<file path="src/rtl/fifo_rd_pkg.sv">
// Shared types and sizing for the FIFO burst reader and its 3-entry output buffer.
package fifo_rd_pkg;

    typedef enum logic [1:0] {
        IDLE  = 2'd0,
        RUN   = 2'd1,
        DRAIN = 2'd2,
        DONE  = 2'd3
    } state_t;

    localparam int BUF_DEPTH = 3;
    localparam int OCC_W     = 2;
    localparam int PTR_W     = 2;

    // Circular pointer advance; wraps at BUF_DEPTH rather than at a power of two.
    function automatic logic [PTR_W-1:0] ptr_inc(input logic [PTR_W-1:0] p);
        return (p == PTR_W'(BUF_DEPTH - 1)) ? PTR_W'(0) : p + PTR_W'(1);
    endfunction

endpackage

</file>
<file path="src/rtl/fifo_rd_skid_buf.sv">
// 3-entry circular buffer that absorbs the FIFO's one-cycle read latency.
// Simultaneous write and read are allowed; occupancy is then unchanged.
module fifo_rd_skid_buf
    import fifo_rd_pkg::*;
#(
    parameter int WIDTH = 8
) (
    input  logic             clk,
    input  logic             rst,
    input  logic             wr_en,
    input  logic [WIDTH-1:0] wr_data,
    input  logic             rd_en,
    output logic [WIDTH-1:0] rd_data,
    output logic [OCC_W-1:0] occ
);

    logic [WIDTH-1:0] mem_q [BUF_DEPTH];
    logic [PTR_W-1:0] wr_ptr_q;
    logic [PTR_W-1:0] rd_ptr_q;
    logic [OCC_W-1:0] occ_q;
    logic             do_wr_s;
    logic             do_rd_s;

    assign do_rd_s = rd_en && (occ_q != OCC_W'(0));
    assign do_wr_s = wr_en && ((occ_q != OCC_W'(BUF_DEPTH)) || do_rd_s);

    // Storage, pointers and occupancy update.
    always_ff @(posedge clk or posedge rst) begin
        if (rst) begin
            for (int i = 0; i < BUF_DEPTH; i++) begin
                mem_q[i] <= '0;
            end
            wr_ptr_q <= '0;
            rd_ptr_q <= '0;
            occ_q    <= '0;
        end else begin
            if (do_wr_s) begin
                mem_q[wr_ptr_q] <= wr_data;
                wr_ptr_q        <= ptr_inc(wr_ptr_q);
            end
            if (do_rd_s) begin
                rd_ptr_q <= ptr_inc(rd_ptr_q);
            end
            case ({do_wr_s, do_rd_s})
                2'b10:   occ_q <= occ_q + OCC_W'(1);
                2'b01:   occ_q <= occ_q - OCC_W'(1);
                default: occ_q <= occ_q;
            endcase
        end
    end

    assign rd_data = mem_q[rd_ptr_q];
    assign occ     = occ_q;

endmodule

</file>
<file path="src/rtl/fifo_burst_reader.sv">
// Pops burst_len words from a registered-read FIFO and replays them on a valid/ready stream.
// Optional empty-stall abort is enabled by defining FIFO_RD_TIMEOUT_EN.
module fifo_burst_reader
    import fifo_rd_pkg::*;
#(
    parameter int WIDTH   = 8,
    parameter int LEN_W   = 8,
    parameter int TIMEOUT = 255
) (
    input  logic             clk,
    input  logic             rst,
    input  logic             start,
    input  logic [LEN_W-1:0] burst_len,
    output logic             busy,
    output logic             done,
    output logic             err,
    output logic             fifo_rd_en,
    input  logic [WIDTH-1:0] fifo_dout,
    input  logic             fifo_empty,
    output logic             m_valid,
    input  logic             m_ready,
    output logic [WIDTH-1:0] m_data
);

    state_t           state_q;
    logic [LEN_W-1:0] remaining_q;
    logic             inflight_q;
    logic             done_q;
    logic [OCC_W-1:0] occ_s;
    logic [OCC_W:0]   window_s;
    logic             rd_en_s;
    logic             m_valid_s;

    // Words already committed (buffered or in flight) must leave room for the next pop.
    assign window_s  = {1'b0, occ_s} + {{OCC_W{1'b0}}, inflight_q};
    assign rd_en_s   = (state_q == RUN) && !fifo_empty && (window_s < (OCC_W+1)'(BUF_DEPTH));
    assign m_valid_s = (occ_s != OCC_W'(0));

    fifo_rd_skid_buf #(
        .WIDTH (WIDTH)
    ) u_buf (
        .clk     (clk),
        .rst     (rst),
        .wr_en   (inflight_q),
        .wr_data (fifo_dout),
        .rd_en   (m_valid_s && m_ready),
        .rd_data (m_data),
        .occ     (occ_s)
    );

`ifdef FIFO_RD_TIMEOUT_EN
    localparam int STALL_W = $clog2(TIMEOUT + 1);

    logic [STALL_W-1:0] stall_q;
    logic               abort_q;
    logic               err_q;
    logic               timeout_hit_s;

    assign timeout_hit_s = (state_q == RUN) && fifo_empty && (stall_q == STALL_W'(TIMEOUT - 1));

    // Consecutive empty cycles while in RUN; any non-empty cycle restarts the count.
    always_ff @(posedge clk or posedge rst) begin
        if (rst) begin
            stall_q <= '0;
        end else if ((state_q == RUN) && fifo_empty) begin
            stall_q <= stall_q + STALL_W'(1);
        end else begin
            stall_q <= '0;
        end
    end

    assign err = err_q;
`else
    assign err = 1'b0;
`endif

    // Burst sequencing: accept start, count issued pops, wait for the buffer to drain, pulse done.
    always_ff @(posedge clk or posedge rst) begin
        if (rst) begin
            state_q     <= IDLE;
            remaining_q <= '0;
            inflight_q  <= 1'b0;
            done_q      <= 1'b0;
`ifdef FIFO_RD_TIMEOUT_EN
            abort_q     <= 1'b0;
            err_q       <= 1'b0;
`endif
        end else begin
            inflight_q <= rd_en_s;
            done_q     <= 1'b0;
`ifdef FIFO_RD_TIMEOUT_EN
            err_q      <= 1'b0;
`endif
            case (state_q)
                IDLE: begin
                    if (start) begin
                        if (burst_len == LEN_W'(0)) begin
                            state_q <= DONE;
                            done_q  <= 1'b1;
                        end else begin
                            state_q     <= RUN;
                            remaining_q <= burst_len;
                        end
                    end else begin
                        state_q <= IDLE;
                    end
                end
                RUN: begin
                    if (rd_en_s) begin
                        remaining_q <= remaining_q - LEN_W'(1);
                        if (remaining_q == LEN_W'(1)) begin
                            state_q <= DRAIN;
                        end
                    end
`ifdef FIFO_RD_TIMEOUT_EN
                    else if (timeout_hit_s) begin
                        state_q     <= DRAIN;
                        remaining_q <= '0;
                        abort_q     <= 1'b1;
                    end
`endif
                end
                DRAIN: begin
                    if (!inflight_q && (occ_s == OCC_W'(0))) begin
                        state_q <= DONE;
                        done_q  <= 1'b1;
`ifdef FIFO_RD_TIMEOUT_EN
                        err_q   <= abort_q;
`endif
                    end
                end
                DONE: begin
                    state_q <= IDLE;
`ifdef FIFO_RD_TIMEOUT_EN
                    abort_q <= 1'b0;
`endif
                end
                default: state_q <= IDLE;
            endcase
        end
    end

    assign busy       = (state_q != IDLE);
    assign done       = done_q;
    assign fifo_rd_en = rd_en_s;
    assign m_valid    = m_valid_s;

endmodule

</file>
<file path="config.mk">
export PLATFORM = asap7
export DESIGN_NAME = fifo_burst_reader
export DESIGN_NICKNAME = d
export VERILOG_FILES = /design/src/rtl/fifo_rd_pkg.sv /design/src/rtl/fifo_rd_skid_buf.sv /design/src/rtl/fifo_burst_reader.sv
export SDC_FILE = /design/constraint.sdc
export NUM_CORES = 1
export LEC_CHECK = 0
export ABC_AREA = 1
export BUFFER_PORTS_ARGS = -buffer_cell BUFx2_ASAP7_75t_R
export CAP_MARGIN = 20
export CORE_UTILIZATION = 45
export CORNER = WC
export DETAILED_ROUTE_END_ITERATION = 8
export PLACE_DENSITY_LB_ADDON = 0.05
export SETUP_SLACK_MARGIN = 2.0
export SLEW_MARGIN = 20
export SYNTH_ARGS = -nofsm -noshare
export SYNTH_HDL_FRONTEND = slang
export SYNTH_HIERARCHICAL = 1
export SYNTH_MINIMUM_KEEP_SIZE = 0
export SYNTH_SLANG_ARGS = --single-unit
</file>
<file path="constraint.sdc">
# times in ps, capacitances in fF
create_clock -name clk -period 584 [get_ports clk]
set_input_delay 116.8 -clock clk [delete_from_list [all_inputs] [get_ports clk]]
set_output_delay 116.8 -clock clk [all_outputs]
set_load 0.5 [all_outputs]
</file>
# Yosys cells after proc, flatten, opt, wreduce, memory -nomap -nowiden
# Cells that the tools add are included.
[word_totals]
register_bits = 42
inputBits = 21
out_inout_bits = 13
word_cells = 78
[classes]
addsub = 6
order_cmp = 4
n_eq_ne = 14
n_mux = 23
bitwise_logic = 2
reduce_logical = 19
[op_table]
columns = ["cell", "n"]
rows = [
  ["$mux 8", 6],
  ["$bwmux 24", 1],
  ["$bmux 8 s2", 1],
  ["$demux 8 s2", 1],
  ["$pmux 8 s2", 1],
  ["$mux 2", 7],
  ["$eq 2x2->1 const B", 5],
  ["$ne 2x2->1 const B", 5],
  ["$eq 8x1->1 const B", 1],
  ["$logic_not 8->1", 1],
  ["$pmux 2 s4", 1],
  ["$reduce_bool 2->1", 4],
  ["$sub 8x1->8 const B", 1],
  ["$logic_and 1x1->1", 7],
  ["$add 2x1->2 const B", 3],
  ["$ge 3x3->1 const B", 2],
  ["$not 2->3", 2],
  ["$eq 2x1->1 const B", 2],
  ["$logic_not 2->1", 2],
  ["$pmux 2 s2", 1],
  ["$reduce_and 4->1", 1],
  ["$add 2x1->3", 1],
  ["$lt 3x1->1 const B", 1],
  ["$lt 3x2->1 const B", 1],
  ["7 further kinds", 10],
]

# Longest topological paths before layout
# Gate-level depths: netlist of the first run.
[logic_depth]
depth_word = 7
ltp_mapped = 12

# Hierarchy
# The synthesis of the first run kept the hierarchy.
[modules_own_cells]
columns = ["mod", "instances", "cells_per_inst", "area_each_um2", "seq_area_each_um2"]
rows = [
  ["fifo_rd_skid_buf", 1, 181, 25.894, 11.372],
  ["fifo_burst_reader", 1, 123, 15.047, 4.549],
]

# Least setup slack after synthesis of the first run
# Ideal clock, no wire load.
[synth_timing]
path_type = "reg-to-reg"
from = "register u_buf.occ_q[0] (netlist: u_buf/occ[0])"
to = "register u_buf/mem_q[2] in the netlist's numbering"
setup_ps = 35.1
arrival_ps = 429.7
setup_slack_ps = 119.3
stages_incl_launch_ff = 13
n_path_buf = 4
period_less_slack_ps = 464.7
cell_sequence = "DFFASRHQNx1 -> BUFx6f -> INVx1 -> INVx1 -> NAND2x1 -> AND2x2 -> BUFx6f -> INVx2 -> AOI21x1 -> BUFx6f -> BUFx12f -> AOI21x1 -> NOR2x2"
[synth_via]
elab_chain_cells = 5
[synth_rtl]
columns = ["item", "line_no", "source"]
rows = [
  ["start, declared", "fifo_rd_skid_buf.sv:20", "logic [OCC_W-1:0] occ_q;"],
  ["start signal, assigned", "fifo_rd_skid_buf.sv:45", "2'b10: occ_q <= occ_q + OCC_W'(1);"],
  ["start signal, assigned", "fifo_rd_skid_buf.sv:46", "2'b01: occ_q <= occ_q - OCC_W'(1);"],
  ["start signal, assigned", "fifo_rd_skid_buf.sv:47", "default: occ_q <= occ_q;"],
  ["$reduce_bool 2->1 (*)", "fifo_burst_reader.sv:37", "assign m_valid_s = (occ_s != OCC_W'(0));"],
  ["via m_valid", "fifo_burst_reader.sv:20", "output logic m_valid,"],
  ["$logic_and 1x1->1", "fifo_burst_reader.sv:46", ".rd_en (m_valid_s && m_ready),"],
  ["$logic_and 1x1->1 (*)", "fifo_rd_skid_buf.sv:24", "assign do_rd_s = rd_en && (occ_q != OCC_W'(0));"],
  ["$logic_or 1x1->1 (*)", "fifo_rd_skid_buf.sv:25", "assign do_wr_s = wr_en && ((occ_q != OCC_W'(BUF_DEPTH)) || do_rd_s);"],
  ["$logic_and 1x1->1 (*)", "fifo_rd_skid_buf.sv:25", ""],
  ["end signal, assigned by index", "fifo_rd_skid_buf.sv:38", "mem_q[wr_ptr_q] <= wr_data;"],
  ["end, declared", "fifo_rd_skid_buf.sv:17", "logic [WIDTH-1:0] mem_q [BUF_DEPTH];"],
]
# Mark *: on every way through the listed nets, which the timed path passes. The rest lies on a longest branch.
# A chain may end at the register's enable or synchronous reset.

# Worst setup path in the final report of the first run
[layout_timing]
from = "register u_buf.rd_ptr_q[0]"
to = "output port m_data[3]"
[layout_via]
elab_chain_cells = 4
[layout_rtl]
columns = ["item", "line_no", "source"]
rows = [
  ["start, declared", "fifo_rd_skid_buf.sv:19", "logic [PTR_W-1:0] rd_ptr_q;"],
  ["start signal, assigned", "fifo_rd_skid_buf.sv:42", "rd_ptr_q <= ptr_inc(rd_ptr_q);"],
  ["$not 2->3 (not written as such)", "fifo_rd_skid_buf.sv:52", "assign rd_data = mem_q[rd_ptr_q];"],
  ["$bmux 8 s2", "fifo_rd_skid_buf.sv:52", ""],
  ["$mux 8 (not written as such) (2 in series)", "fifo_rd_skid_buf.sv:52", ""],
  ["end, declared", "fifo_burst_reader.sv:22", "output logic [WIDTH-1:0] m_data"],
]
# Every way passes these cells. The select of a mux whose other input is x is not followed.

==> flow_summary_export.csv, run 1 <==
group,metric,value,unit
setup_path,r2r_slack,61,ps
drt,postRouteWirelength,679,um
job,maxCapViolCount,0,
sta,fin_crit_sh,91.6,%
setup_path,timing.rr.start,"u_buf/occ[1]$_DFFE_PP0P_",
setup_path,timing.rr.end,"u_buf/mem_q[4]$_DFFE_PP0P_",
finish,final-instance-count-excl-fill,445,
placement,place_area,45.6,um^2
sta,finClkSkew,7.97,ps
pwr,power,0.418,mW
cts,cts_buffer_depth,2,
cts,cts.htree.levels,2,
drt,avgRoutedWirePerCell,1.53,um
setup_path,cp-startpoint,"u_buf/rd_ptr_q[0]$_DFFE_PP0P_",
global_route,grtUsageTotal,6.67,%
drt,detail-route-antenna-nets,0,
placement,place_congestion,0.542,
cts,numCtsBuffers,5,
finish,drive_above_1_share,22.9,%
sta,slew_headroom,36.7,%
run_status,status,"complete, no violations",
floorplanning,num_rows,35,
floorplanning,start_util,45.6,%
setup_path,end_kind,"output pin",
finish,mostFrequentLayoutCell,"INVx1",
drt,dr_wl_m4,53,um
pwr,peakVddDrop,1.91,mV
cts,cts_hold_buf,0,
sta,hold_viol,0,
min_path,hold_path.class,"in -> reg",
setup_path,critPathLaunchType,"flop",
placement,port_buffers,32,
drt,initialDrtViolationCount,32,
synthesis,synth_area_leader_cell,"DFFASRHQNx1",
cts,cts_root_buf,"BUFx2",
setup_path,path_class,"reg -> out",
finish,fin_nets,395,
sta,grt_setup_unrepaired,"false",
sta,worst_pin_slew,203,ps
global_route,grt_pass1_wl,1.18,mm
sta,setup_viol,0,
synthesis,synth_seq_cells,42,
finish,fin_area,46.4,um^2
synthesis,synth_area_per_cell,0.135,um^2
synthesis,synth.distinct_cells,30,
cts,cts_setup_buffers,0,
sta,fmax,1870,MHz
floorplanning,die_y,11.5,um
synthesis,yosys_most_used_dff,"DFFASRHQNx1",
setup_path,worst-r2r-cell-count,9,
synthesis,yosysWarnings,33,
finish,insertedDiodeCount,0,
drt,firstDrtPassIters,2,
min_path,hp-start,"burst_len[5]",
sta,fin_ws,49.3,ps
placement,post-place-cells,437,
synthesis,async_flop_share,100,%
cts,tritoncts,"done",
placement,dpl.hpwl,518,um
synthesis,synth_area,40.9,um^2
finish,syn_to_final_growth,13.3,%
cts,path_clk_slew,64,ps
global_route,overflow,0,
synthesis,yosysTopAreaCellShare,38.9,%
setup_path,arrival,418,ps
pwr,power.density,9010,nW/um^2
floorplanning,design.core.area,89.8,um^2
cts,clk_latency,81,ps
sta,maxSlewViolCount,0,
pwr,p_leak,388,nW
global_route,grt_pass1_vias,2636,
drt,drc,0,
drt,vias,2613,
drt,viasPerCell,5.87,
setup_path,cp_max_fo,12,
synthesis,yosysSeqAreaShare,38.9,%
floorplanning,dieArea,133,um^2
sta,min_period,535,ps
setup_path,worstPathRequired,467,ps
drt,m3_length,362,um
placement,dp_slack,68.7,ps
global_route,grt_max_degree,31,
cts,clock-sinks,42,
sta,setup_tns,0,ps
synthesis,synth_area_leaders,"DFFASRHQNx1, OAI21x1, NAND2x1, NOR2x1, INVx1",
setup_path,critPathCapture,"m_data[3]",
synthesis,synthCells,304,
floorplanning,die_width,11.5,um
floorplanning,ios,34,
cts,post_cts_resized,0,
drt,m2_length,247,um
finish,final_cell_mix,"INVx1, DFFASRHQNx1, TIEHIx1",
[worst max-delay path: stages (launching register included)]
cell	delay (ps)
DFFASRHQNx1	137
BUFx3	68
NOR2x1	23
AO21x1	33
AO22x1	39
BUFx2	31
[state kept, by name (all words and copies together), names as in the netlist]
| name | flops |
|---|---|
| u_buf/mem_q | 24 |
| u_buf/wr_ptr_q | 2 |
| state_q | 2 |
| u_buf/occ | 2 |
| done | 1 |
| inflight_q | 1 |
| remaining_q | 8 |
| u_buf/rd_ptr_q | 2 |
[stage by stage]
step	hold WS [ps]	utilization, %
after floorplan	84.2	-
after global placement	87.0	50.7
after detailed placement	89.6	50.7
after CTS	56.7	51.7
after global routing	51.2	51.7
final	59.2	51.7
[per-layer routing]
metal / share of wire, % / track usage (%) / vias up
M3: 53 / 14.9 / 104
M6: 0 / 0 / 0
M2: 36 / 13.3 / 1433
M7: 0 / 0 / -
M5: 2.5 / 1.55 / 0
M4: 7.8 / 2.42 / 18
M1: - / - / 1058
[logic make-up (layout without fill, tap and decap cells)]
kind of cell | count (synthesis) | after routing | share of synthesized area [%]
simple gates | 108 | 108 | 26.7
compound gates | 83 | 83 | 22.4
buf+inv | 64 | 95 | 10.1
flops | 42 | 42 | 38.9
xor+xnor | 4 | 4 | 1.57
other cells | 3 | 43 | 0.321
[cells in the mapped netlist, types with 5 or more instances]
| master | count |
|---|---|
| AO21x2 | 8 |
| NOR2x1 | 32 |
| INVx1 | 47 |
| AND2x2 | 7 |
| OAI21x1 | 29 |
| AOI21x1 | 17 |
| NAND3x1 | 5 |
| NAND2x2 | 6 |
| DFFASRHQNx1 | 42 |
| BUFx2 | 5 |
| NOR2x2 | 5 |
| AND3x1 | 12 |
| AO22x1 | 8 |
| NAND2x1 | 32 |
| AO21x1 | 17 |
[power breakdown]
part	total, mW	switching (mW)	leakage (nW)	internal (mW)
Clock	0.0405	0.0227	13.7	0.0178
Combinational	0.236	0.131	276	0.104
Sequential	0.142	0.0282	98.4	0.113
[worst min-delay path by stage]
stage                                    end  slack [ps]  depth (start not counted)
2_1_floorplan  u_buf/wr_ptr_q[1]$_DFFE_PP0P_          84                          1
3_3_place_gp   u_buf/wr_ptr_q[1]$_DFFE_PP0P_          87                          1
3_5_place_dp   u_buf/wr_ptr_q[1]$_DFFE_PP0P_          90                          1
4_1_cts           remaining_q[5]$_DFFE_PP0P_          57                          3
5_1_grt           remaining_q[1]$_DFFE_PP0P_          51                          3
6_report          remaining_q[5]$_DFFE_PP0P_          59                          3
[layout make-up]
type                    instances  area (um^2)
repair buffers                 36         2.64
flip-flops and latches         42         15.9
multi-input cells             195         20.7
well taps                      70         2.04
tie cells                      43         1.88
fillers                       531         43.4
clock inverters                 1       0.0875
inverters                      51         2.35
clock buffers                   7        0.744
No activity file was read; power rests on OpenSTA's default activity.
==> inputs of run 2 (changes only) <==
- SYNTH_HIERARCHICAL: 1 -> default
- SYNTH_MINIMUM_KEEP_SIZE: 0 -> default
==> run 2 against run 1 <==
First-iteration DRC count up 28%; core utilization grew 1.4 points; clock skew down 0.22 ps; area after synthesis shrank 4.1%; global-route usage grew 0.88 points; die area shrank 3.4%; largest cell class unchanged; synthesized cell count is 0.33% higher; critical endpoint is now fifo_rd_en; power down 7.1%; setup slack gained 5.6 ps; critical path depth is the same; critical path type unchanged; via count grew 0.92%; register-to-register slack improved by 86 ps.
==> flow_summary_export.csv, run 2 <==
group,metric,value,unit
run_status,status,"complete, no violations",
finish,largest_reg_flops,24,
cts,cts_buffer_depth,2,
cts,path_clk_slew,51,ps
floorplanning,num_rows,34,
sta,setup_viol,0,
drt,m2_length,267,um
cts,cts.htree.levels,2,
pwr,power.density,8590,nW/um^2
global_route,grt_max_degree,25,
sta,grt_setup_unrepaired,"false",
drt,dr_wl_m4,55,um
synthesis,yosysTopAreaCellShare,40.6,%
cts,cts_root_buf,"BUFx2",
drt,avgRoutedWirePerCell,1.66,um
drt,vias,2637,
sta,hold_viol,0,
synthesis,synth_area_per_cell,0.129,um^2
cts,clk_latency,79,ps
finish,final_cell_mix,"NAND2x1, INVx1, BUFx2",
sta,min_period,529,ps
finish,drive_above_1_share,17.9,%
setup_path,critPathLaunchType,"flop",
floorplanning,design.core.area,85.3,um^2
floorplanning,die_y,11.3,um
cts,tritoncts,"done",
finish,top_regs,"u_buf.mem_q: 24 flops, remaining_q: 8 flops",
global_route,grtUsageTotal,7.55,%
cts,post_cts_resized,0,
sta,maxSlewViolCount,0,
placement,dp_slack,148,ps
finish,fin_nets,400,
floorplanning,start_util,46.0,%
sta,fin_crit_sh,90.6,%
finish,mostFrequentLayoutCell,"NAND2x1",
drt,postRouteWirelength,741,um
setup_path,critPathSlowestCell,"DFFASRHQNx1",
floorplanning,die_width,11.3,um
drt,firstDrtPassIters,3,
sta,setup_tns,0,ps
drt,drc,0,
global_route,grt_pass1_vias,2578,
setup_path,timing.rr.start,"state_q[1]$_DFFE_PP0P_",
synthesis,yosysMostFrequentCell,"NAND2x1",
global_route,grt_pass1_wl,1.22,mm
pwr,p_leak,357,nW
global_route,overflow,0,
pwr,peakVddDrop,2.02,mV
cts,cts_setup_buffers,0,
setup_path,cp_slowest_stage_delay,157,ps
setup_path,timing.rr.end,"remaining_q[1]$_DFFE_PP0P_",
drt,viasPerCell,5.90,
job,maxCapViolCount,0,
floorplanning,dieArea,129,um^2
synthesis,async_flop_share,100,%
sta,fin_ws,54.9,ps
cts,clock-sinks,42,
finish,fin_util,53.0,%
floorplanning,ios,34,
synthesis,synth_area_leaders,"DFFASRHQNx1, NAND2x1, OR4x1, INVx1, OAI21x1",
min_path,hold_path.class,"in -> async",
finish,syn_to_final_growth,15.2,%
placement,post-place-cells,440,
placement,place_area,44.7,um^2
setup_path,cp_max_fo,7,
finish,fin_area,45.2,um^2
setup_path,worstPathRequired,467,ps
placement,dpl.hpwl,532,um
setup_path,arrival,412,ps
drt,initialDrtViolationCount,41,
setup_path,end_kind,"output pin",
drt,m3_length,401,um
synthesis,synth.distinct_cells,25,
setup_path,worst-r2r-cell-count,7,
synthesis,synthCells,305,
finish,final-instance-count-excl-fill,447,
setup_path,crit_chain,"INVx4 -> NOR2x2 -> NAND2x1 -> NOR2x1 -> BUFx2",
setup_path,r2r_slack,147,ps
drt,detail-route-antenna-nets,0,
sta,worst_pin_slew,180,ps
placement,place_congestion,0.537,
finish,insertedDiodeCount,0,
finish,top_register,"u_buf.mem_q",
sta,finClkSkew,7.75,ps
synthesis,synth_area,39.2,um^2
synthesis,synth_seq_cells,42,
setup_path,path_class,"reg -> out",
sta,slew_headroom,43.9,%
synthesis,synth_area_leader_cell,"DFFASRHQNx1",
sta,fmax,1890,MHz
synthesis,yosys_most_used_dff,"DFFASRHQNx1",
synthesis,synth_common_cells,"NAND2x1, INVx1, DFFASRHQNx1, OR4x1, NOR2x1",
cts,numCtsBuffers,5,
synthesis,yosysWarnings,1,
placement,port_buffers,32,
synthesis,yosysSeqAreaShare,40.6,%
cts,cts_hold_buf,0,
-- run 2: report_power, final --
part | internal [mW] | leakage, nW | total (mW) | switching [mW]
combinational | 0.0950 | 252 | 0.217 | 0.122
sequential | 0.114 | 98.0 | 0.142 | 0.0276
clock | 0.00946 | 6.60 | 0.0295 | 0.0200
-- run 2: kinds of logic (layout without fill, tap and decap cells) --
family          count (synthesis)  in the layout  synth area share (%)
xor+xnor                        7              7                  2.86
other cells                     2             43                 0.223
simple gates                  146            146                  35.2
flops                          42             42                  40.6
buf+inv                        70            103                  10.1
compound gates                 38             38                  11.0
-- run 2: per-layer routing --
| layer | vias up | track usage [%] | share of wire (%) |
|---|---|---|---|
| M1 | 1072 | - | - |
| M2 | 1453 | 15.6 | 36 |
| M3 | 95 | 16.7 | 54 |
| M4 | 17 | 2.44 | 7.4 |
| M5 | 0 | 1.77 | 2.3 |
| M6 | 0 | 0 | 0 |
| M7 | - | 0 | 0 |
-- run 2: critical path: cells and delay by family (launching register included) --
family | cells | cell delay (ps)
buffers and inverters | 2 | 66
and+or+nand+nor | 3 | 110
DFF | 1 | 157
-- run 2: worst max path at each step --
stage,start,end,slack (ps),depth (start not counted)
after floorplan,state_q[0]$_DFFE_PP0P_,remaining_q[0]$_DFFE_PP0P_,202,7
after global placement,state_q[1]$_DFFE_PP0P_,fifo_rd_en,150,5
after detailed placement,state_q[1]$_DFFE_PP0P_,fifo_rd_en,148,5
after CTS,state_q[1]$_DFFE_PP0P_,fifo_rd_en,49,5
after global routing,state_q[1]$_DFFE_PP0P_,fifo_rd_en,30,5
final,state_q[1]$_DFFE_PP0P_,fifo_rd_en,55,5
-- run 2: per-stage QoR --
step	hold WS, ps	total power, mW
after floorplan	95.1	0.329
after global placement	102	0.361
after detailed placement	102	0.363
after CTS	46.7	0.392
after global routing	43.7	0.407
final	49.9	0.388
-- run 2: final cells by class --
cell class	instances	area [um^2]
fillers	515	40.1
clock buffers	7	0.510
multi-input cells	191	19.3
inverters	56	2.51
well taps	68	1.98
repair buffers	40	3.12
tie cells	43	1.88
flip-flops and latches	42	15.9
==> inputs of run 3 (changes only) <==
- ABC_CLOCK_PERIOD_IN_PS: default -> 584
- CORE_MARGIN: default -> 1.2
==> run 3 against run 2 <==
Clock skew up 1.6 ps; clock power rose by 34%; cell area down 0.23%; worst hold slack better by 13 ps; power rose by 2.3%; sequential share of layout area increased by 0.080 points; clock-buffer cell count grew 1; non-clock buffer count is 3 lower; largest cell class unchanged.
==> flow_summary_export.csv, run 3 (synthesis gave the netlist of run 2 again) <==
group,metric,value,unit
global_route,grt_pass1_wl,1.23,mm
finish,fin_util,52.9,%
setup_path,timing.rr.start,"state_q[1]$_DFFE_PP0P_",
floorplanning,ios,34,
setup_path,arrival,418,ps
setup_path,crit_chain,"INVx4 -> NOR2x2 -> NAND2x1 -> NOR2x1 -> BUFx2",
pwr,netSwitchingFraction,42.9,%
finish,fin_area,45.1,um^2
finish,insertedDiodeCount,0,
global_route,grt_pass1_vias,2592,
finish,top_register,"u_buf.mem_q",
cts,numCtsBuffers,5,
setup_path,critPathTopFamily,"flip-flops",
cts,clock-sinks,42,
pwr,peakVddDrop,1.94,mV
finish,final-instance-count-excl-fill,445,
cts,tritoncts,"done",
setup_path,cp_max_fo,7,
setup_path,path_class,"reg -> out",
min_path,hp-start,"burst_len[5]",
cts,cts_buffer_depth,2,
drt,firstDrtPassIters,3,
cts,cts_root_buf,"BUFx2",
finish,syn_to_final_growth,14.9,%
min_path,hold_path.class,"in -> reg",
finish,drive_above_1_share,17.5,%
cts,cts.htree.levels,2,
setup_path,end_kind,"output pin",
sta,slew_headroom,29.1,%
finish,nFillCells,506,
drt,drc,0,
setup_path,path_buf_inv,2,
sta,whs,62.8,ps
global_route,grt_max_degree,33,
cts,clk_latency,81,ps
min_path,min_to,"remaining_q[5]$_DFFE_PP0P_",
drt,vias,2685,
cts,post_cts_resized,0,
floorplanning,die_y,11.7,um
global_route,overflow,0,
setup_path,critPathLaunchType,"flop",
sta,fmax,1870,MHz
placement,place_congestion,0.553,
cts,cts_setup_buffers,0,
global_route,grtUsageTotal,6.94,%
setup_path,worst-r2r-cell-count,7,
finish,final_cell_mix,"NAND2x1, INVx1, BUFx2, DFFASRHQNx1, TIEHIx1",
placement,dp_slack,143,ps
sta,min_period,534,ps
cts,path_clk_slew,55,ps
setup_path,r2r_slack,145,ps
pwr,p_int,0.226,mW
run_status,status,"complete, no violations",
sta,hold_viol,0,
sta,maxSlewViolCount,0,
finish,multi_input_area,19.3,um^2
setup_path,critPathSlowestCell,"DFFASRHQNx1",
drt,avgRoutedWirePerCell,1.69,um
placement,post-place-cells,437,
drt,postRouteWirelength,750,um
finish,mostFrequentLayoutCell,"NAND2x1",
placement,dpl.hpwl,539,um
sta,fin_ws,49.7,ps
drt,initialDrtViolationCount,75,
setup_path,worstPathRequired,467,ps
sta,fin_crit_sh,91.5,%
sta,grt_setup_unrepaired,"false",
floorplanning,start_util,46.0,%
floorplanning,die_width,11.7,um
sta,finClkSkew,9.40,ps
floorplanning,dieArea,138,um^2
placement,port_buffers,32,
finish,largest_reg_flops,24,
cts,cts_hold_buf,0,
drt,viasPerCell,6.03,
job,maxCapViolCount,0,
min_path,hold_path_depth,3,
sta,setup_viol,0,
drt,detail-route-antenna-nets,0,
sta,worst_pin_slew,227,ps
setup_path,cp_slowest_stage_delay,159,ps
pwr,p_leak,355,nW
sta,setup_tns,0,ps
pwr,p_comb_share,54.6,%
pwr,power,0.397,mW
pwr,power_frac_clock,9.9,%
pwr,p_sw,0.171,mW
floorplanning,design.core.area,85.3,um^2
finish,top_regs,"u_buf.mem_q: 24 flops, remaining_q: 8 flops",
pwr,power.density,8810,nW/um^2
finish,register_area,15.9,um^2
setup_path,timing.rr.end,"remaining_q[3]$_DFFE_PP0P_",
placement,place_area,44.3,um^2
floorplanning,num_rows,34,
finish,fin_nets,397,
pwr,seqPwrFrac,35.5,%
run 3: metal layers:
layer / vias to the layer above / routed length [um] / track usage (%)
M1: 1067 / - / -
M2: 1481 / 291 / 15.5
M3: 121 / 384 / 14.6
M4: 16 / 57 / 1.83
M5: 0 / 17 / 1.65
M6: 0 / 0 / 0
M7: - / 0 / 0
run 3: tightest hold or removal path, delay by kind of cell:
family,cells,cell delay (ps)
AOI/OAI and AO/OA,1,13
buffers and inverters,1,26
and+or+nand+nor,1,18
run 3: power groups by stage:
stage / registers, mW / logic (mW) / clock network, mW
after floorplan: 0.133 / 0.197 / 0
after global placement: 0.143 / 0.216 / 0
after detailed placement: 0.143 / 0.218 / 0
after CTS: 0.141 / 0.219 / 0.0402
after global routing: 0.143 / 0.232 / 0.0417
final: 0.141 / 0.217 / 0.0394
run 3: worst max-delay path by stage:
stage,from,endpoint,slack (ps),cells after the start
after floorplan,state_q[0]$_DFFE_PP0P_,remaining_q[0]$_DFFE_PP0P_,202,7
after detailed placement,state_q[1]$_DFFE_PP0P_,fifo_rd_en,143,5
final,state_q[1]$_DFFE_PP0P_,fifo_rd_en,50,5
after CTS,state_q[1]$_DFFE_PP0P_,fifo_rd_en,42,5
after global routing,state_q[1]$_DFFE_PP0P_,fifo_rd_en,26,5
after global placement,state_q[1]$_DFFE_PP0P_,fifo_rd_en,145,5
run 3: layout make-up:
class	count	share of cell area, %
tap	68	4.40
clock buffer	8	1.81
tie	43	4.17
sequential	42	35.3
multi-input combinational	191	42.7
timing repair buffer	37	6.01
inverter	56	5.56
